The PDK used here is ASAP7 with modified .lib files: the timing, capacitance and power values were changed, while the .lef, .gds and wire RC files are unchanged. All results below are for the modified .lib, and differ from what the original PDK gives.

<file path="src/rtl/fwd_hazard_ctrl_if.sv">
// ID-stage instruction attributes going into the forwarding/hazard controller and the
// forward-select / pipeline-control results coming back out of it.
interface fwd_hazard_ctrl_if #(
  parameter int unsigned REG_AW = 5
);
  logic [REG_AW-1:0] id_rs;
  logic [REG_AW-1:0] id_rt;
  logic              id_use_rs;
  logic              id_use_rt;
  logic [REG_AW-1:0] id_dest;
  logic              id_regwrite;
  logic              id_memread;
  logic              id_md_start;
  logic              id_hilo_read;
  logic              flush;
  logic [1:0]        forward_op1;
  logic [1:0]        forward_op2;
  logic              stall;
  logic              bubble;
  logic              md_busy;

  // Pipeline side: drives the decoded ID instruction, consumes the controls.
  modport master (
    output id_rs, id_rt, id_use_rs, id_use_rt, id_dest, id_regwrite, id_memread,
           id_md_start, id_hilo_read, flush,
    input  forward_op1, forward_op2, stall, bubble, md_busy
  );

  // Controller side.
  modport slave (
    input  id_rs, id_rt, id_use_rs, id_use_rt, id_dest, id_regwrite, id_memread,
           id_md_start, id_hilo_read, flush,
    output forward_op1, forward_op2, stall, bubble, md_busy
  );
endinterface

</file>
<file path="src/rtl/fwd_hazard_ctrl.sv">
// Forwarding and hazard controller for the 5-stage pipeline: shadows EXE/MEM/WB register
// writes, picks ALU operand forwards and raises load-use / HI-LO stalls and bubbles.
module fwd_hazard_ctrl #(
  parameter int unsigned MD_LATENCY = 8,
  parameter int unsigned REG_AW     = 5
) (
  input logic              clk,
  input logic              rst_n,
  fwd_hazard_ctrl_if.slave bus
);

  localparam logic [3:0]        MD_LOAD  = 4'(MD_LATENCY);
  localparam logic [REG_AW-1:0] REG_ZERO = '0;

  // EXE slot
  logic [REG_AW-1:0] r_exe_rs;
  logic [REG_AW-1:0] r_exe_rt;
  logic              r_exe_use_rs;
  logic              r_exe_use_rt;
  logic [REG_AW-1:0] r_exe_dest;
  logic              r_exe_regwrite;
  logic              r_exe_memread;
  // MEM slot
  logic [REG_AW-1:0] r_mem_dest;
  logic              r_mem_regwrite;
  logic              r_mem_memread;
  // WB slot; a load's memread no longer matters once its data is on the WB bus
  logic [REG_AW-1:0] r_wb_dest;
  logic              r_wb_regwrite;
  // HI/LO occupancy
  logic [3:0]        r_md_cnt;

  logic              w_lu;
  logic              w_mh;
  logic              w_md_busy;
  logic              w_stall;
  logic              w_bubble;
  logic [3:0]        w_md_cnt_d;
  logic [1:0]        w_fwd_op1;
  logic [1:0]        w_fwd_op2;

  // MEM beats WB so the youngest value wins; a load in MEM has no data yet and r0 is hardwired.
  function automatic logic [1:0] fwd_sel(
    input logic              use_src,
    input logic [REG_AW-1:0] src,
    input logic              mem_rw,
    input logic              mem_mr,
    input logic [REG_AW-1:0] mem_dest,
    input logic              wb_rw,
    input logic [REG_AW-1:0] wb_dest
  );
    logic [1:0] sel;
    sel = 2'd0;
    if (use_src && (src != REG_ZERO)) begin
      if (mem_rw && !mem_mr && (mem_dest == src)) begin
        sel = 2'd2;
      end else if (wb_rw && (wb_dest == src)) begin
        sel = 2'd1;
      end
    end
    return sel;
  endfunction

  always_comb begin
    w_fwd_op1 = fwd_sel(r_exe_use_rs, r_exe_rs, r_mem_regwrite, r_mem_memread, r_mem_dest,
                        r_wb_regwrite, r_wb_dest);
    w_fwd_op2 = fwd_sel(r_exe_use_rt, r_exe_rt, r_mem_regwrite, r_mem_memread, r_mem_dest,
                        r_wb_regwrite, r_wb_dest);
  end

  always_comb begin
    w_lu = r_exe_memread && r_exe_regwrite && (r_exe_dest != REG_ZERO) &&
           ((bus.id_use_rs && (bus.id_rs == r_exe_dest)) ||
            (bus.id_use_rt && (bus.id_rt == r_exe_dest)));
    w_md_busy = (r_md_cnt != 4'd0);
    w_mh      = w_md_busy && (bus.id_hilo_read || bus.id_md_start);
    w_stall   = (w_lu || w_mh) && !bus.flush;
    w_bubble  = w_lu || w_mh || bus.flush;
  end

  // A stalled or squashed MULT/DIV must not claim the unit; the count keeps draining regardless.
  always_comb begin
    w_md_cnt_d = r_md_cnt;
    if (bus.id_md_start && !w_stall && !bus.flush) begin
      w_md_cnt_d = MD_LOAD;
    end else if (r_md_cnt != 4'd0) begin
      w_md_cnt_d = r_md_cnt - 4'd1;
    end
  end

  always_ff @(posedge clk or negedge rst_n) begin
    if (!rst_n) begin
      r_exe_rs       <= '0;
      r_exe_rt       <= '0;
      r_exe_use_rs   <= 1'b0;
      r_exe_use_rt   <= 1'b0;
      r_exe_dest     <= '0;
      r_exe_regwrite <= 1'b0;
      r_exe_memread  <= 1'b0;
      r_mem_dest     <= '0;
      r_mem_regwrite <= 1'b0;
      r_mem_memread  <= 1'b0;
      r_wb_dest      <= '0;
      r_wb_regwrite  <= 1'b0;
      r_md_cnt       <= 4'd0;
    end else begin
      r_wb_dest      <= r_mem_dest;
      r_wb_regwrite  <= r_mem_regwrite;
      r_mem_dest     <= r_exe_dest;
      r_mem_regwrite <= r_exe_regwrite;
      r_mem_memread  <= r_exe_memread;
      if (w_bubble) begin
        r_exe_rs       <= '0;
        r_exe_rt       <= '0;
        r_exe_use_rs   <= 1'b0;
        r_exe_use_rt   <= 1'b0;
        r_exe_dest     <= '0;
        r_exe_regwrite <= 1'b0;
        r_exe_memread  <= 1'b0;
      end else begin
        r_exe_rs       <= bus.id_rs;
        r_exe_rt       <= bus.id_rt;
        r_exe_use_rs   <= bus.id_use_rs;
        r_exe_use_rt   <= bus.id_use_rt;
        r_exe_dest     <= bus.id_dest;
        r_exe_regwrite <= bus.id_regwrite;
        r_exe_memread  <= bus.id_memread;
      end
      r_md_cnt <= w_md_cnt_d;
    end
  end

  assign bus.forward_op1 = w_fwd_op1;
  assign bus.forward_op2 = w_fwd_op2;
  assign bus.stall       = w_stall;
  assign bus.bubble      = w_bubble;
  assign bus.md_busy     = w_md_busy;

endmodule

</file>
<file path="src/flat_wrapper.sv">
// flat-port wrapper written by rule: the top's interface ports become plain ports
module fwd_hazard_ctrl_flat 
#(
  parameter int unsigned MD_LATENCY = 8,
  parameter int unsigned REG_AW     = 5
)
  (clk, rst_n, bus_id_rs, bus_id_rt, bus_id_use_rs, bus_id_use_rt, bus_id_dest, bus_id_regwrite, bus_id_memread, bus_id_md_start, bus_id_hilo_read, bus_flush, bus_forward_op1, bus_forward_op2, bus_stall, bus_bubble, bus_md_busy);
  fwd_hazard_ctrl_if #(.REG_AW(REG_AW)) bus_i ();
  input logic clk;
  input logic rst_n;
  input wire logic [$bits(bus_i.id_rs)-1:0] bus_id_rs;
  input wire logic [$bits(bus_i.id_rt)-1:0] bus_id_rt;
  input wire logic [$bits(bus_i.id_use_rs)-1:0] bus_id_use_rs;
  input wire logic [$bits(bus_i.id_use_rt)-1:0] bus_id_use_rt;
  input wire logic [$bits(bus_i.id_dest)-1:0] bus_id_dest;
  input wire logic [$bits(bus_i.id_regwrite)-1:0] bus_id_regwrite;
  input wire logic [$bits(bus_i.id_memread)-1:0] bus_id_memread;
  input wire logic [$bits(bus_i.id_md_start)-1:0] bus_id_md_start;
  input wire logic [$bits(bus_i.id_hilo_read)-1:0] bus_id_hilo_read;
  input wire logic [$bits(bus_i.flush)-1:0] bus_flush;
  output wire logic [$bits(bus_i.forward_op1)-1:0] bus_forward_op1;
  output wire logic [$bits(bus_i.forward_op2)-1:0] bus_forward_op2;
  output wire logic [$bits(bus_i.stall)-1:0] bus_stall;
  output wire logic [$bits(bus_i.bubble)-1:0] bus_bubble;
  output wire logic [$bits(bus_i.md_busy)-1:0] bus_md_busy;
  assign bus_i.id_rs = bus_id_rs;
  assign bus_i.id_rt = bus_id_rt;
  assign bus_i.id_use_rs = bus_id_use_rs;
  assign bus_i.id_use_rt = bus_id_use_rt;
  assign bus_i.id_dest = bus_id_dest;
  assign bus_i.id_regwrite = bus_id_regwrite;
  assign bus_i.id_memread = bus_id_memread;
  assign bus_i.id_md_start = bus_id_md_start;
  assign bus_i.id_hilo_read = bus_id_hilo_read;
  assign bus_i.flush = bus_flush;
  assign bus_forward_op1 = bus_i.forward_op1;
  assign bus_forward_op2 = bus_i.forward_op2;
  assign bus_stall = bus_i.stall;
  assign bus_bubble = bus_i.bubble;
  assign bus_md_busy = bus_i.md_busy;
  fwd_hazard_ctrl #(.MD_LATENCY(MD_LATENCY), .REG_AW(REG_AW)) u_core (.clk(clk), .rst_n(rst_n), .bus(bus_i));
endmodule
</file>
<file path="config.mk">
export PLATFORM = asap7
export DESIGN_NAME = fwd_hazard_ctrl_flat
export DESIGN_NICKNAME = d
export VERILOG_FILES = /design/src/rtl/fwd_hazard_ctrl_if.sv /design/src/rtl/fwd_hazard_ctrl.sv /design/src/flat_wrapper.sv
export SDC_FILE = /design/constraint.sdc
export NUM_CORES = 1
export LEC_CHECK = 0
export BUFFER_PORTS_ARGS = -buffer_cell BUFx4_ASAP7_75t_R
export CAP_MARGIN = 10
export CORE_UTILIZATION = 25
export CORNER = TC
export DETAILED_ROUTE_END_ITERATION = 7
export PLACE_DENSITY_LB_ADDON = 0.1
export SYNTH_ARGS = -nofsm -noshare
export SYNTH_HDL_FRONTEND = slang
export SYNTH_SLANG_ARGS = --single-unit
export TC_NLDM_LIB_FILES = /design/modified/asap7sc7p5t_AO_RVT_TT_nldm_211120.lib /design/modified/asap7sc7p5t_INVBUF_RVT_TT_nldm_220122.lib /design/modified/asap7sc7p5t_OA_RVT_TT_nldm_211120.lib /design/modified/asap7sc7p5t_SIMPLE_RVT_TT_nldm_211120.lib /design/modified/asap7sc7p5t_SEQ_RVT_TT_nldm_220123.lib
</file>
<file path="constraint.sdc">
# times in ps, capacitances in fF
create_clock -name clk -period 350 [get_ports clk]
set_input_delay 70 -clock clk [delete_from_list [all_inputs] [get_ports clk]]
set_output_delay 70 -clock clk [all_outputs]
set_load 2 [all_outputs]
</file>
<file path="asap7_excerpts/config.mk">
# Some lines of asap7/config.mk
# A value set with ?= is a default, which the design's own settings replace.
export DONT_USE_CELLS          = *x1p*_ASAP7* *xp*_ASAP7*
export DONT_USE_CELLS          += SDF* ICG*
export PLACE_DENSITY ?= 0.60
export MIN_ROUTING_LAYER       ?= M2
export MIN_CLK_ROUTING_LAYER   ?= M4
export MAX_ROUTING_LAYER       ?= M7
</file>
<file path="asap7_excerpts/tech.lef">
# Some lines of asap7/lef/asap7_tech_1x_201209.lef
LAYER M1
  TYPE ROUTING ;
  DIRECTION VERTICAL ;
  PITCH 0.036 ;
  WIDTH 0.018 ;
END M1
LAYER M2
  TYPE ROUTING ;
  DIRECTION HORIZONTAL ;
  WIDTH 0.018 ;
  PITCH 0.045 0.036 ;
END M2
LAYER M3
  TYPE ROUTING ;
  DIRECTION VERTICAL ;
  PITCH 0.036 ;
  WIDTH 0.018 ;
END M3
LAYER M4
  TYPE ROUTING ;
  DIRECTION HORIZONTAL ;
  PITCH 0.048 ;
  WIDTH 0.024 ;
END M4
LAYER M5
  TYPE ROUTING ;
  DIRECTION VERTICAL ;
  PITCH 0.048 ;
  WIDTH 0.024 ;
END M5
LAYER M6
  TYPE ROUTING ;
  DIRECTION HORIZONTAL ;
  PITCH 0.064 ;
  WIDTH 0.032 ;
END M6
LAYER M7
  TYPE ROUTING ;
  DIRECTION VERTICAL ;
  PITCH 0.064 ;
  WIDTH 0.032 ;
  TYPE ROUTING ;
  DIRECTION VERTICAL ;
END M7
# Some lines of asap7/lef/asap7sc7p5t_28_R_1x_220121a.lef
SITE asap7sc7p5t
  CLASS CORE ;
  SIZE 0.054 BY 0.270 ;
END asap7sc7p5t
</file>
<file path="asap7_excerpts/setRC.tcl">
# Some lines of asap7/setRC.tcl
# Resistance in kohm and capacitance in fF, per um of wire. Final timing uses extracted values instead.
set_layer_rc -layer M2 -resistance 4.62311E-02 -capacitance 1.84542E-01
set_layer_rc -layer M3 -resistance 3.63251E-02 -capacitance 1.53955E-01
set_layer_rc -layer M4 -resistance 2.03083E-02 -capacitance 1.89434E-01
set_layer_rc -layer M5 -resistance 1.93005E-02 -capacitance 1.71593E-01
set_layer_rc -layer M6 -resistance 1.18619E-02 -capacitance 1.76146E-01
set_layer_rc -layer M7 -resistance 1.25311E-02 -capacitance 1.47030E-01
set_wire_rc -signal -resistance 3.23151E-02 -capacitance 1.73323E-01
set_wire_rc -clock -resistance 5.13971E-02 -capacitance 1.44549E-01
</file>
<file path="asap7_excerpts/modified/cells.lib">
/* Modified .lib (not the original ASAP7 values) */
/* An excerpt, not the whole library; the values are the modified ones that the flow read. It holds,
   for a selection of cell families, the type with the most instances after synthesis of the first
   run. It also covers part of the worst setup path after layout of the first run. Some of that
   path's arcs have their delay table, with only the index points near the path's slews and loads.
   Where several tables fit an arc's edges, the slowest sets its delay; tables that set no delay on
   this path are left out. The other tables are samples, cut to their first index points. All files
   have the units and conditions of the first. Other cells, attributes and tables are omitted. */
/* /design/modified/asap7sc7p5t_AO_RVT_TT_nldm_211120.lib (modified) */
library (asap7sc7p5t_AO_RVT_TT_nldm_211120) {
  delay_model : table_lookup;
  capacitive_load_unit (1,ff);
  leakage_power_unit : "1pW";
  time_unit : "1ps";
  voltage_unit : "1V";
  nom_voltage : 0.7;
  lu_table_template (delay_template_7x7_x1) {
    variable_1 : input_net_transition;
    variable_2 : total_output_net_capacitance;
  }
  cell (AOI21x1_ASAP7_75t_R) {
    area : 0.11664;
    leakage_power () {
      value : 129.498;
    }
    pin (Y) {
      direction : output;
      function : "(!A1 * !B) + (!A2 * !B)";
      timing () {
        related_pin : "A1";
        timing_sense : negative_unate;
        timing_type : combinational;
        cell_rise (delay_template_7x7_x1) {
          index_1 ("5, 10");
          index_2 ("0.36, 0.72");
          values ( \
            "8.71743, 10.3477", \
            "10.0481, 11.6629" \
          );
        }
      }
    }
    pin (A1) {
      direction : input;
      capacitance : 1.49078;
    }
    pin (A2) {
      direction : input;
      capacitance : 1.29081;
    }
    pin (B) {
      direction : input;
      capacitance : 1.52006;
    }
  }
}
/* /design/modified/asap7sc7p5t_INVBUF_RVT_TT_nldm_220122.lib (modified) */
library (asap7sc7p5t_INVBUF_RVT_TT_nldm_211120) {
  lu_table_template (delay_template_7x7_x1) {
    variable_1 : input_net_transition;
    variable_2 : total_output_net_capacitance;
  }
  cell (BUFx12f_ASAP7_75t_R) {
    area : 0.26244;
    leakage_power () {
      value : 753.061;
    }
    pin (Y) {
      direction : output;
      function : "A";
    }
    pin (A) {
      direction : input;
      capacitance : 2.20231;
    }
  }
  cell (BUFx4f_ASAP7_75t_R) {
    area : 0.11664;
    pin (Y) {
      direction : output;
      function : "A";
      timing () {
        related_pin : "A";
        timing_sense : positive_unate;
        timing_type : combinational;
        cell_rise (delay_template_7x7_x1) {
          index_1 ("20, 40, 80");
          index_2 ("2.88, 5.76, 11.52");
          values ( \
            "35.3869, 40.8085, 50.7291", \
            "43.8146, 49.4063, 59.4531", \
            "55.3895, 61.098, 71.1492" \
          );
        }
      }
    }
    pin (A) {
      direction : input;
      capacitance : 0.943939;
    }
  }
  cell (INVx1_ASAP7_75t_R) {
    area : 0.04374;
    leakage_power () {
      value : 52.182;
    }
    pin (Y) {
      direction : output;
      function : "!A";
      timing () {
        related_pin : "A";
        timing_sense : negative_unate;
        timing_type : combinational;
        cell_rise (delay_template_7x7_x1) {
          index_1 ("5, 10, 20");
          index_2 ("0.72, 1.44");
          values ( \
            "8.49579, 12.1047", \
            "10.7002, 14.2876", \
            "14.2596, 18.7804" \
          );
        }
      }
    }
    pin (A) {
      direction : input;
      capacitance : 0.905095;
    }
  }
}
/* /design/modified/asap7sc7p5t_OA_RVT_TT_nldm_211120.lib (modified) */
library (asap7sc7p5t_OA_RVT_TT_nldm_211120) {
  lu_table_template (delay_template_7x7_x1) {
    variable_1 : input_net_transition;
    variable_2 : total_output_net_capacitance;
  }
  power_lut_template (power_template_7x7_x1) {
    variable_1 : input_transition_time;
    variable_2 : total_output_net_capacitance;
  }
  cell (OA211x2_ASAP7_75t_R) {
    area : 0.11664;
    leakage_power () {
      value : 147.355;
    }
    pin (Y) {
      direction : output;
      function : "(A1 * B * C) + (A2 * B * C)";
      timing () {
        related_pin : "A1";
        timing_sense : positive_unate;
        timing_type : combinational;
        cell_rise (delay_template_7x7_x1) {
          index_1 ("5, 10");
          index_2 ("1.44, 2.88, 5.76");
          values ( \
            "24.7467, 28.6851, 35.2605", \
            "26.0722, 30.0154, 36.5831" \
          );
        }
      }
      internal_power () {
        related_pin : "C";
        when : "(!A1 * A2 * B)";
        rise_power (power_template_7x7_x1) {
          index_1 ("5, 10");
          index_2 ("1.44, 2.88");
          values ( \
            "0.111295, 0.114951", \
            "0.110129, 0.113867" \
          );
        }
      }
    }
    pin (A1) {
      direction : input;
      capacitance : 0.693091;
    }
    pin (A2) {
      direction : input;
      capacitance : 0.734009;
    }
    pin (B) {
      direction : input;
      capacitance : 0.559213;
    }
    pin (C) {
      direction : input;
      capacitance : 0.574325;
    }
  }
}
/* /design/modified/asap7sc7p5t_SIMPLE_RVT_TT_nldm_211120.lib (modified) */
library (asap7sc7p5t_SIMPLE_RVT_TT_nldm_211120) {
  lu_table_template (delay_template_7x7_x1) {
    variable_1 : input_net_transition;
    variable_2 : total_output_net_capacitance;
  }
  power_lut_template (power_template_7x7_x1) {
    variable_1 : input_transition_time;
    variable_2 : total_output_net_capacitance;
  }
  cell (AND2x2_ASAP7_75t_R) {
    area : 0.08748;
    pin (Y) {
      direction : output;
      function : "(A * B)";
      timing () {
        related_pin : "A";
        timing_sense : positive_unate;
        timing_type : combinational;
        cell_rise (delay_template_7x7_x1) {
          index_1 ("10, 20, 40");
          index_2 ("1.44, 2.88, 5.76");
          values ( \
            "34.1853, 40.1013, 50.4505", \
            "38.0083, 43.9141, 54.2369", \
            "44.2941, 50.2986, 60.7764" \
          );
        }
      }
    }
    pin (A) {
      direction : input;
      capacitance : 0.517159;
    }
    pin (B) {
      direction : input;
      capacitance : 0.563165;
    }
  }
  cell (AND5x1_ASAP7_75t_R) {
    area : 0.11664;
    leakage_power () {
      value : 104.469;
    }
    pin (Y) {
      direction : output;
      function : "(A * B * C * D * E)";
    }
    pin (A) {
      direction : input;
      capacitance : 0.551536;
    }
    pin (B) {
      direction : input;
      capacitance : 0.500398;
    }
    pin (C) {
      direction : input;
      capacitance : 0.499405;
    }
    pin (D) {
      direction : input;
      capacitance : 0.500945;
    }
    pin (E) {
      direction : input;
      capacitance : 0.540376;
    }
  }
  cell (NAND2x1_ASAP7_75t_R) {
    area : 0.08748;
    leakage_power () {
      value : 82.112;
    }
    pin (Y) {
      direction : output;
      function : "(!A) + (!B)";
      timing () {
        related_pin : "A";
        timing_sense : negative_unate;
        timing_type : combinational;
        cell_rise (delay_template_7x7_x1) {
          index_1 ("5, 10");
          index_2 ("0.72, 1.44, 2.88");
          values ( \
            "11.2073, 14.4086, 20.6526", \
            "13.0599, 16.3663, 22.5895" \
          );
        }
      }
    }
    pin (A) {
      direction : input;
      capacitance : 1.31694;
    }
    pin (B) {
      direction : input;
      capacitance : 1.31714;
    }
  }
  cell (NOR2x1_ASAP7_75t_R) {
    area : 0.08748;
    leakage_power () {
      value : 86.9866;
    }
    pin (Y) {
      direction : output;
      function : "(!A * !B)";
      timing () {
        related_pin : "A";
        timing_sense : negative_unate;
        timing_type : combinational;
        cell_rise (delay_template_7x7_x1) {
          index_1 ("5, 10, 20");
          index_2 ("0.72, 1.44, 2.88");
          values ( \
            "9.11622, 11.872, 17.301", \
            "10.5931, 13.3707, 18.8279", \
            "12.938, 16.0287, 21.5152" \
          );
        }
      }
    }
    pin (A) {
      direction : input;
      capacitance : 0.961306;
    }
    pin (B) {
      direction : input;
      capacitance : 0.976493;
    }
  }
  cell (OR4x1_ASAP7_75t_R) {
    area : 0.10206;
    leakage_power () {
      value : 69.285;
    }
    pin (Y) {
      direction : output;
      function : "(A) + (B) + (C) + (D)";
      timing () {
        related_pin : "A";
        timing_sense : positive_unate;
        timing_type : combinational;
        cell_rise (delay_template_7x7_x1) {
          index_1 ("5, 10, 20");
          index_2 ("0.72, 1.44");
          values ( \
            "21.3245, 26.1683", \
            "24.0024, 28.8233", \
            "28.608, 33.4317" \
          );
        }
      }
    }
    pin (A) {
      direction : input;
      capacitance : 0.608098;
    }
    pin (B) {
      direction : input;
      capacitance : 0.562892;
    }
    pin (C) {
      direction : input;
      capacitance : 0.558733;
    }
    pin (D) {
      direction : input;
      capacitance : 0.578577;
    }
  }
  cell (TIEHIx1_ASAP7_75t_R) {
    area : 0.04374;
    leakage_power () {
      value : 0.561173;
    }
    pin (H) {
      direction : output;
      function : "1";
    }
  }
  cell (XNOR2x2_ASAP7_75t_R) {
    area : 0.16038;
    leakage_power () {
      value : 172.672;
    }
    pin (Y) {
      direction : output;
      function : "(A * B) + (!A * !B)";
      timing () {
        related_pin : "B";
        timing_sense : negative_unate;
        timing_type : combinational;
        when : "!A";
        cell_rise (delay_template_7x7_x1) {
          index_1 ("10, 20, 40");
          index_2 ("1.44, 2.88");
          values ( \
            "45.7956, 50.8474", \
            "50.3922, 55.4822", \
            "58.0103, 63.0956" \
          );
        }
      }
      internal_power () {
        related_pin : "B";
        when : "!A";
        rise_power (power_template_7x7_x1) {
          index_1 ("5, 10, 20");
          index_2 ("1.44, 2.88, 5.76");
          values ( \
            "0.323196, 0.328369, 0.333452", \
            "0.320583, 0.325542, 0.330439", \
            "0.316735, 0.321694, 0.32687" \
          );
        }
      }
    }
    pin (A) {
      direction : input;
      capacitance : 1.22555;
    }
    pin (B) {
      direction : input;
      capacitance : 1.18484;
    }
  }
}
/* /design/modified/asap7sc7p5t_SEQ_RVT_TT_nldm_220123.lib (modified) */
library (asap7sc7p5t_SEQ_RVT_TT_nldm_220123) {
  lu_table_template (delay_template_7x7) {
    variable_1 : input_net_transition;
    variable_2 : total_output_net_capacitance;
  }
  power_lut_template (passive_power_template_7x1) {
    variable_1 : input_transition_time;
  }
  cell (DFFASRHQNx1_ASAP7_75t_R) {
    area : 0.37908;
    leakage_power () {
      value : 288.555;
    }
    pin (QN) {
      direction : output;
      function : "IQN";
      timing () {
        related_pin : "CLK";
        timing_sense : non_unate;
        timing_type : rising_edge;
        cell_fall (delay_template_7x7) {
          index_1 ("40, 80");
          index_2 ("0.72, 1.44, 2.88");
          values ( \
            "62.4128, 68.1931, 77.1942", \
            "70.5297, 76.3291, 85.3328" \
          );
        }
      }
    }
    pin (CLK) {
      direction : input;
      capacitance : 0.50456;
      internal_power () {
        when : "(!D * !RESETN * !SETN * !QN)";
        rise_power (passive_power_template_7x1) {
          index_1 ("5, 10");
          values ( \
            "0.240313, 0.237697" \
          );
        }
      }
    }
    pin (D) {
      direction : input;
      capacitance : 0.61223;
    }
    pin (RESETN) {
      direction : input;
      capacitance : 0.806371;
    }
    pin (SETN) {
      direction : input;
      capacitance : 1.1766;
    }
    ff (IQN,IQNN) {
      clear : "!SETN";
      clocked_on : "CLK";
      next_state : "!D";
      preset : "!RESETN";
    }
  }
}
</file>
# results with the modified .lib
; ---- After elaboration in Yosys (flattened, before gate mapping)
; Cells that the tools add are included.
[classes]
muxes = 15
n_eq_ne = 6
n_reduce_logical = 28
add_sub_neg = 1
[op_table]
columns = op, count
row1 = 5-bit equality test, 6
row2 = 1-bit logical AND, 16
row3 = 5-bit 2-to-1 mux, 3
row4 = 5-bit nonzero test, 3
row5 = 2-bit 2-to-1 mux, 4
row6 = 4-bit 2-to-1 mux, 2
row7 = 1-bit 2-to-1 mux, 6
row8 = 1-bit logical OR, 4
row9 = 4-bit nonzero test, 1
row10 = "4-bit by 1-bit subtractor with 4-bit output, second input constant", 1
row11 = 1-bit logical NOT, 3
row12 = 2-bit nonzero test, 1
[word_totals]
register_bits = 36
input_bits = 24
out_inout_bits = 7

; ---- Logic depth before layout (Yosys ltp)
; Gate-level depths: netlist of the first run.
[logic_depth]
depth_word = 10
ltp_mapped = 6
mapped_depth_nobuf = 4

; ---- Worst setup path before layout of the first run
; Ideal clock, no wire load.
[synth_timing]
kind = register -> output
from = register u_core.r_mem_dest[0]
to = output port bus_forward_op1[0]
path_slack_ps = -19.0
required_ps = 280.0
arrival_ps = 299.0
stages_incl_launch_ff = 5
cell_sequence = DFFASRHQNx1 XOR2x2 OR4x1 OR4x1 AND4x2
[synth_between]
elab_chain_cells = 4
[synth_lines]
columns = item, line
row1 = start: declaration, fwd_hazard_ctrl.sv:24  ; logic [REG_AW-1:0] r_mem_dest;
row2 = start signal: assignment, fwd_hazard_ctrl.sv:109  ; r_mem_dest <= r_exe_dest;
row3 = 5-bit equality test, fwd_hazard_ctrl.sv:55  ; if (mem_rw && !mem_mr && (mem_dest == src)) begin
row4 = 1-bit logical AND, fwd_hazard_ctrl.sv:55
row5 = 2-bit 2-to-1 mux, fwd_hazard_ctrl.sv:55
row6 = 2-bit 2-to-1 mux, fwd_hazard_ctrl.sv:54  ; if (use_src && (src != REG_ZERO)) begin
row7 = end: declaration, flat_wrapper.sv:21  ; output wire logic [$bits(bus_i.forward_op1)-1:0] bus_forward_op1;
; No other way between the ends.

; ---- Worst setup path after layout of the first run
[layout_timing]
from = register u_core.r_mem_dest[1]
to = output port bus_forward_op2[1]
[layout_between]
elab_chain_cells = 4
[layout_lines]
columns = item, line
row1 = 5-bit equality test, fwd_hazard_ctrl.sv:55
row2 = 1-bit logical AND, fwd_hazard_ctrl.sv:55
row3 = 2-bit 2-to-1 mux, fwd_hazard_ctrl.sv:55
row4 = 2-bit 2-to-1 mux, fwd_hazard_ctrl.sv:54
row5 = end: declaration, flat_wrapper.sv:22  ; output wire logic [$bits(bus_i.forward_op2)-1:0] bus_forward_op2;
; No other way between the ends.

; ---- The excerpt's cells in the synthesized netlist of the first run
[synth_cell_usage]
columns = cell, count, area_um2
row1 = DFFASRHQNx1, 36, 13.647
row2 = OA211x2, 20, 2.333
row3 = INVx1, 20, 0.875
row4 = XNOR2x2, 15, 2.406
row5 = OR4x1, 5, 0.510
row6 = AND5x1, 4, 0.467
row7 = AND2x2, 4, 0.350
row8 = NOR2x1, 4, 0.350
row9 = BUFx12f, 2, 0.525
row10 = AOI21x1, 2, 0.233
row11 = BUFx4f, 2, 0.233
row12 = NAND2x1, 2, 0.175
row13 = TIEHIx1, 1, 0.044
row14 = other types (20), 36, 4.622
row15 = all cells, 153, 26.769

; ---- Worst setup path after layout of the first run, arc by arc
; Extracted parasitics: loads include the wires, and delays are computed at the effective capacitance, not at the whole load.
[layout_path_start]
kind = register -> output
launch_clk_at_ps = 94.9
[layout_path_arcs]
columns = cell, pins, edges, input_wire_delay_ps, input_transition_ps, output_load_fF, arc_delay_ps
row1 = DFFASRHQNx1, CLK to QN, rise to fall, 0.0, 67.8, 2.55, 80.7
row2 = BUFx3, A to Y, fall to fall, 0.1, 36.0, 1.14, 43.7
row3 = XNOR2x2, B to Y, fall to rise, 0.1, 13.7, 0.62, 44.6
row4 = AND2x2, A to Y, rise to rise, 0.0, 14.7, 0.81, 33.4
row5 = AND4x1, A to Y, rise to rise, 0.1, 14.7, 1.65, 55.6
row6 = AND3x1, A to Y, rise to rise, 0.2, 37.3, 1.01, 52.1
row7 = BUFx4f, A to Y, rise to rise, 0.0, 25.7, 2.12, 36.3
[layout_path_end]
arrival_ps = 442.0
required_ps = 280.0
path_slack_ps = -162.0

# results with the modified .lib
==> results of run 1 <==
==> cell families (layout without fill, tap and decap cells) <==
kind of cell | count (synthesis) | count (layout) | share of synthesized area
xor gates and xnor gates | 28 | 28 | 0.168
and+or+nand+nor | 30 | 30 | 0.114
buffers and inverters | 27 | 91 | 0.0724
other | 1 | 36 | 0.00163
DFF | 36 | 36 | 0.510
AOI/OAI and AO/OA | 31 | 31 | 0.134
==> metrics by stage <==
stage                     instance area, um^2   util
after floorplan                          28.3      -
after global placement                   34.9  0.330
after detailed placement                 34.9  0.330
after CTS                                36.9  0.349
after global routing                     37.3  0.353
final                                    37.3  0.353
==> state kept, by name, indices dropped and copies added, names as in the netlist <==
| register | count |
|---|---|
| u_core.r_wb_dest | 5 |
| u_core.r_mem_memread | 1 |
| u_core.r_md_cnt | 4 |
| u_core.r_exe_use_rt | 1 |
| u_core.r_mem_regwrite | 1 |
| u_core.r_exe_dest | 5 |
| u_core.r_exe_use_rs | 1 |
| u_core.r_exe_rs | 5 |
| u_core.r_exe_regwrite | 1 |
| u_core.r_exe_rt | 5 |
| u_core.r_mem_dest | 5 |
| u_core.r_exe_memread | 1 |
| u_core.r_wb_regwrite | 1 |
==> worst paths after layout <==
path | slack (ps) | depth (start not counted) | endpoint | start
worst max-delay path | -162 | 6 | bus_forward_op2[1] | u_core.r_mem_dest[1]$_DFF_PN0_
worst min-delay path | 11 | 1 | u_core.r_md_cnt[0]$_DFFE_PN0P_ | rst_n
worst max register to register | -3 | 6 | u_core.r_md_cnt[3]$_DFFE_PN0P_ | u_core.r_exe_dest[1]$_DFF_PN0_
worst min register to register | 50 | 1 | u_core.r_mem_memread$_DFF_PN0_ | u_core.r_exe_memread$_DFF_PN0_
max in group asynchronous | 301 | 1 | u_core.r_mem_dest[0]$_DFF_PN0_ | rst_n
min in group clk | 22 | 2 | u_core.r_exe_dest[3]$_DFF_PN0_ | bus_id_dest[3]
==> repair_timing <==
item / CTS / global route
resized for setup: 14 / 5
endpoints found under the hold margin: 0 / 0
setup buffers: 4 / 2
gates cloned: 0 / 0
pin swaps: 11 / 5
endpoints found under the setup margin: 18 / 24
==> per-layer routing <==
metal / vias up / share of wire / global-route usage
M1: 678 / - / -
M2: 912 / 0.42 / 0.0985
M3: 55 / 0.49 / 0.0878
M4: 19 / 0.064 / 0.0198
M5: 0 / 0.025 / 0.0129
M6: 0 / 0 / 0
M7: - / 0 / 0
==> cells in the mapped netlist, types with 4 or more instances <==
library cell | instances | area, um^2
OA211x2 | 20 | 2.33
XNOR2x2 | 15 | 2.41
AND5x1 | 4 | 0.467
NOR2x1 | 4 | 0.350
INVx1 | 20 | 0.875
XOR2x2 | 12 | 1.92
AND2x2 | 4 | 0.350
DFFASRHQNx1 | 36 | 13.6
OR4x1 | 5 | 0.510
==> final cells by class <==
| class | count | area share |
|---|---|---|
| sequential | 36 | 0.366 |
| multi-input combinational | 89 | 0.301 |
| timing repair buffer | 63 | 0.172 |
| tap | 76 | 0.0594 |
| tie | 36 | 0.0422 |
| clock buffer | 8 | 0.0356 |
| inverter | 20 | 0.0234 |
==> power groups by stage <==
stage          clock [uW]  sequential [uW]  combinational [uW]
2_1_floorplan           0              123                73.6
3_3_place_gp            0              119                 114
3_5_place_dp            0              120                 113
4_1_cts               105              116                 116
5_1_grt               108              119                 125
6_report              103              117                 118
==> results.toml, run 1 <==
[run_status]
status = "finished with violations"
violations = "setup timing"

[pwr]
p_switching_uw = 124
clkPwrFrac = 0.306
p_int_uw = 214
vdd_drop_max_v = 0.00225
p_sw_frac = 0.368
seq_power_share = 0.345
pwr-share-comb = 0.349
leakagePower_uw = 0.0275
p_total_uw = 338
power_density_mw_per_mm2 = 9060

[timing]
fin_ws_ps = -162
finalSetupViolations = 8
rsz0062_at_grt = "true"
finalHoldViolCount = 0
fmax_mhz = 1950
finalMaxSlewViolations = 0
max_slew_margin = 0.521
fin_crit_ps = 512
period_share = 1.46
worst_slew_pin_slew_ps = 153
skew_ps = 8.35
setup_tns_ps = -852
fin_hold_ws_ps = 11.0

[floorplan]
dieArea_um2 = 152
ios = 31
start_util = 0.253
die_w_um = 12.3
core_region_area_um2 = 106
die_h_um = 12.3
rows = 38

[placed_design]
gp_congestion = 0.488
place_ws_ps = -53.6
dp_cells = 314
port-buffer-count = 30
hpwl_um = 414

[yosys]
ys_ff_latch = 36
async_reset_ff_frac = 1.00
syn_area_per_cell_um2 = 0.175
synth_cell_types = 33
yosys_warnings = 1
netlist_area_um2 = 26.8
synth_cells = 153
yosysSeqAreaShare = 0.510
ys.flop_type = "DFFASRHQNx1"

[clock_network]
cts_num_sinks = 36
cts_buffers = 5
cts_tree = "built"
clk_pin_slew_ps = 68
htree_levels = 2
root_buffer = "BUFx2"
clockBufferDepth = 2
ctsHoldBuffers = 0
clock_latency_ps = 94

[finish]
drive_gt1_frac = 0.516
n_antenna_cell = 0
multi_input_area_um2 = 11.2
syn_to_final_growth_pct = 39.4
layout.nets = 275
regArea_um2 = 13.6
final_cell_mix = "36 x DFFASRHQNx1, 36 x TIEHIx1, 29 x BUFx3"
fill_cells = 517
stdcell_count = 328

[route]
drc_errors = 0
wl_m2_um = 218
initialDrtViolationCount = 29
routed-wl-m4_um = 33
wire_per_inst_um = 1.58
dr_total_vias = 1664
dr_wl_m3_um = 252
antenna_left = 0
firstDrtPassIters = 3
wirelength_um = 519
viasPerCell = 5.07

[global_routing]
grt.total_usage = 0.0447
grt_pass1_wl_um = 841
grt_pass1_vias = 1619
grt.overflow.total = 0
grt_max_degree = 37

[worst_setup_path]
crit_type = "reg -> out"
setup.worst_path.end_class = "output pin"
path_max_fanout = 3
critPathLaunchType = "flip-flop"
arrival_ps = 442
worstPathRequired_ps = 280
cpPeakStageDelay_ps = 81
cpLargestDelayFamily = "simple AND/OR/NAND/NOR gates"
critical-path-slowest-cell = "DFFASRHQNx1"
crit_chain = "BUFx3 -> XNOR2x2 -> AND2x2 -> AND4x1 -> AND3x1 -> BUFx4f"
crit_buf_inv = 2

[min_path]
min_path_type = "in -> async"

[flow_run]
drv_cap = 0
Note: power is estimated with default switching activity, not from simulation.
==> run 2: changes to the inputs <==
--- a/config.mk
+++ b/config.mk
@@ -5,12 +5,15 @@
 export SDC_FILE = /design/constraint.sdc
 export NUM_CORES = 1
 export LEC_CHECK = 0
+export ABC_CLOCK_PERIOD_IN_PS = 350
 export BUFFER_PORTS_ARGS = -buffer_cell BUFx4_ASAP7_75t_R
 export CAP_MARGIN = 10
 export CORE_UTILIZATION = 25
 export CORNER = TC
+export CTS_BUF_LIST = BUFx16f_ASAP7_75t_R
 export DETAILED_ROUTE_END_ITERATION = 7
 export PLACE_DENSITY_LB_ADDON = 0.1
+export SKIP_CTS_REPAIR_TIMING = 1
 export SYNTH_ARGS = -nofsm -noshare
 export SYNTH_HDL_FRONTEND = slang
 export SYNTH_SLANG_ARGS = --single-unit
# results with the modified .lib
==> run 2 against run 1 <==
Net effect: the flow still finishes with violations (setup timing); wire length increased by 1.7%; non-clock buffer count stayed put; register-to-register slack better by 8 ps; total power grew 21%; sequential cell count did not move; core utilization is 1.0 points higher; critical path type unchanged; highest routed layer unchanged.
==> results.toml, run 2 (synthesized netlist as in run 1, its figures left out) <==
[placed_design]
hpwl_um = 414
dpl_cell_area_um2 = 34.9
gp_congestion = 0.488
place_ws_ps = -53.6
port-buffer-count = 30

[floorplan]
die_h_um = 12.3
rows = 38
start_util = 0.253
die_w_um = 12.3
core_region_area_um2 = 106
dieArea_um2 = 152
ios = 31

[timing]
fin_ws_ps = -123
finalHoldViolCount = 0
fin_hold_ws_ps = 45.1
rsz0062_at_grt = "true"
worst_slew_pin_slew_ps = 148
fmax_mhz = 2110
finalMaxSlewViolations = 0
period_share = 1.35
max_slew_margin = 0.537
fin_crit_ps = 473
finalSetupViolations = 6
skew_ps = 3.56

[worst_setup_path]
critPathLaunchType = "flip-flop"
crit_type = "reg -> out"
crit_buf_inv = 1
r2r-end = "u_core.r_md_cnt[3]$_DFFE_PN0P_"
reg2reg_depth = 6
setup.worst_path.end_class = "output pin"
worstPathRequired_ps = 280
r2r_start = "u_core.r_exe_dest[1]$_DFF_PN0_"
arrival_ps = 403
critPathMostFrequentCell = "OR4x1"
crit_chain = "XOR2x2 -> OR4x1 -> OR4x1 -> AND4x2 -> BUFx6f"
path_max_fanout = 2
r2r_slack_ps = 6
cpLargestDelayFamily = "simple AND/OR/NAND/NOR gates"
cpPeakStageDelay_ps = 75
critical-path-slowest-cell = "OR4x1"

[clock_network]
clockBufferDepth = 2
clock_latency_ps = 69
cts_tree = "built"
clk_pin_slew_ps = 19
root_buffer = "BUFx16f"
cts_num_sinks = 36
cts_buffers = 5
htree_levels = 2

[finish]
syn_to_final_growth_pct = 43.5
drive_gt1_frac = 0.516
layout.nets = 275
final_cell_mix = "36 x DFFASRHQNx1, 36 x TIEHIx1, 29 x BUFx3"
fill_cells = 516
utilization = 0.363
n_antenna_cell = 0
finalInstanceArea_um2 = 38.4

[route]
viasPerCell = 5.20
firstDrtPassIters = 2
wirelength_um = 528
initialDrtViolationCount = 44
dr_total_vias = 1705
wire_per_inst_um = 1.61
antenna_left = 0
drc_errors = 0

[pwr]
leakagePower_uw = 0.0293
p_switching_uw = 133
power_density_mw_per_mm2 = 10700
p_int_uw = 277
clkPwrFrac = 0.431
vdd_drop_max_v = 0.00245
p_sw_frac = 0.324
seq_power_share = 0.285
pwr-share-comb = 0.284

[global_routing]
grt_pass1_wl_um = 843
grt.overflow.total = 0
grt_pass1_vias = 1594
grt.total_usage = 0.0450
grt_max_degree = 37

[run_status]
status = "finished with violations"
violations = "setup timing"

[min_path]
min_path_type = "in -> async"

[flow_run]
drv_cap = 0
[run 2: cell types whose count changed in the layout (fill, tap and decap cells not counted)]
| cell | before | now |
|---|---|---|
| AND3x2 | 0 | 1 |
| BUFx4 | 23 | 24 |
| BUFx2 | 5 | 0 |
| AND3x4 | 1 | 0 |
| BUFx16f | 3 | 8 |
| BUFx6f | 9 | 8 |
[run 2: cell type report]
class / instances / area, um^2 / share of cell area
sequential: 36 / 13.6 / 0.355
clock buffer: 8 / 2.57 / 0.0668
timing repair buffer: 63 / 6.39 / 0.166
multi-input combinational: 89 / 11.1 / 0.290
tap: 76 / 2.22 / 0.0577
inverter: 20 / 0.875 / 0.0228
tie: 36 / 1.57 / 0.0410
[run 2: power groups by stage]
stage | clock (uW) | combinational (uW) | sequential [uW]
2_1_floorplan | 0 | 73.6 | 123
3_3_place_gp | 0 | 114 | 119
3_5_place_dp | 0 | 113 | 120
4_1_cts | 179 | 113 | 118
5_1_grt | 183 | 124 | 119
6_report | 177 | 117 | 117
[run 2: metrics by stage]
step                cells  setup TNS, ps  total power (uW)
CTS                   322           -690               409
detailed placement    314           -534               232
finish                328           -595               410
floorplan             188          -24.8               196
global route          328           -674               425
global placement      314           -578               233
[run 2: worst max-delay path by stage]
stage                                    from            endpoint  slack [ps]  cells after the start
2_1_floorplan  u_core.r_exe_dest[3]$_DFF_PN0_           bus_stall         -10                      5
3_3_place_gp   u_core.r_mem_dest[1]$_DFF_PN0_  bus_forward_op1[0]         -54                      5
3_5_place_dp     u_core.r_exe_rs[1]$_DFF_PN0_  bus_forward_op1[0]         -54                      5
4_1_cts          u_core.r_exe_rs[1]$_DFF_PN0_  bus_forward_op1[0]        -131                      5
5_1_grt        u_core.r_mem_dest[1]$_DFF_PN0_  bus_forward_op1[0]        -132                      5
6_report         u_core.r_exe_rs[1]$_DFF_PN0_  bus_forward_op1[0]        -123                      5
[run 2: per-layer routing]
| layer | GRT usage | part of all wire | routed length (um) |
|---|---|---|---|
| M2 | 0.102 | 0.42 | 222 |
| M3 | 0.0861 | 0.49 | 257 |
| M4 | 0.0190 | 0.063 | 33 |
| M5 | 0.0145 | 0.028 | 15 |
| M6 | 0 | 0 | 0 |
| M7 | 0 | 0 | 0 |
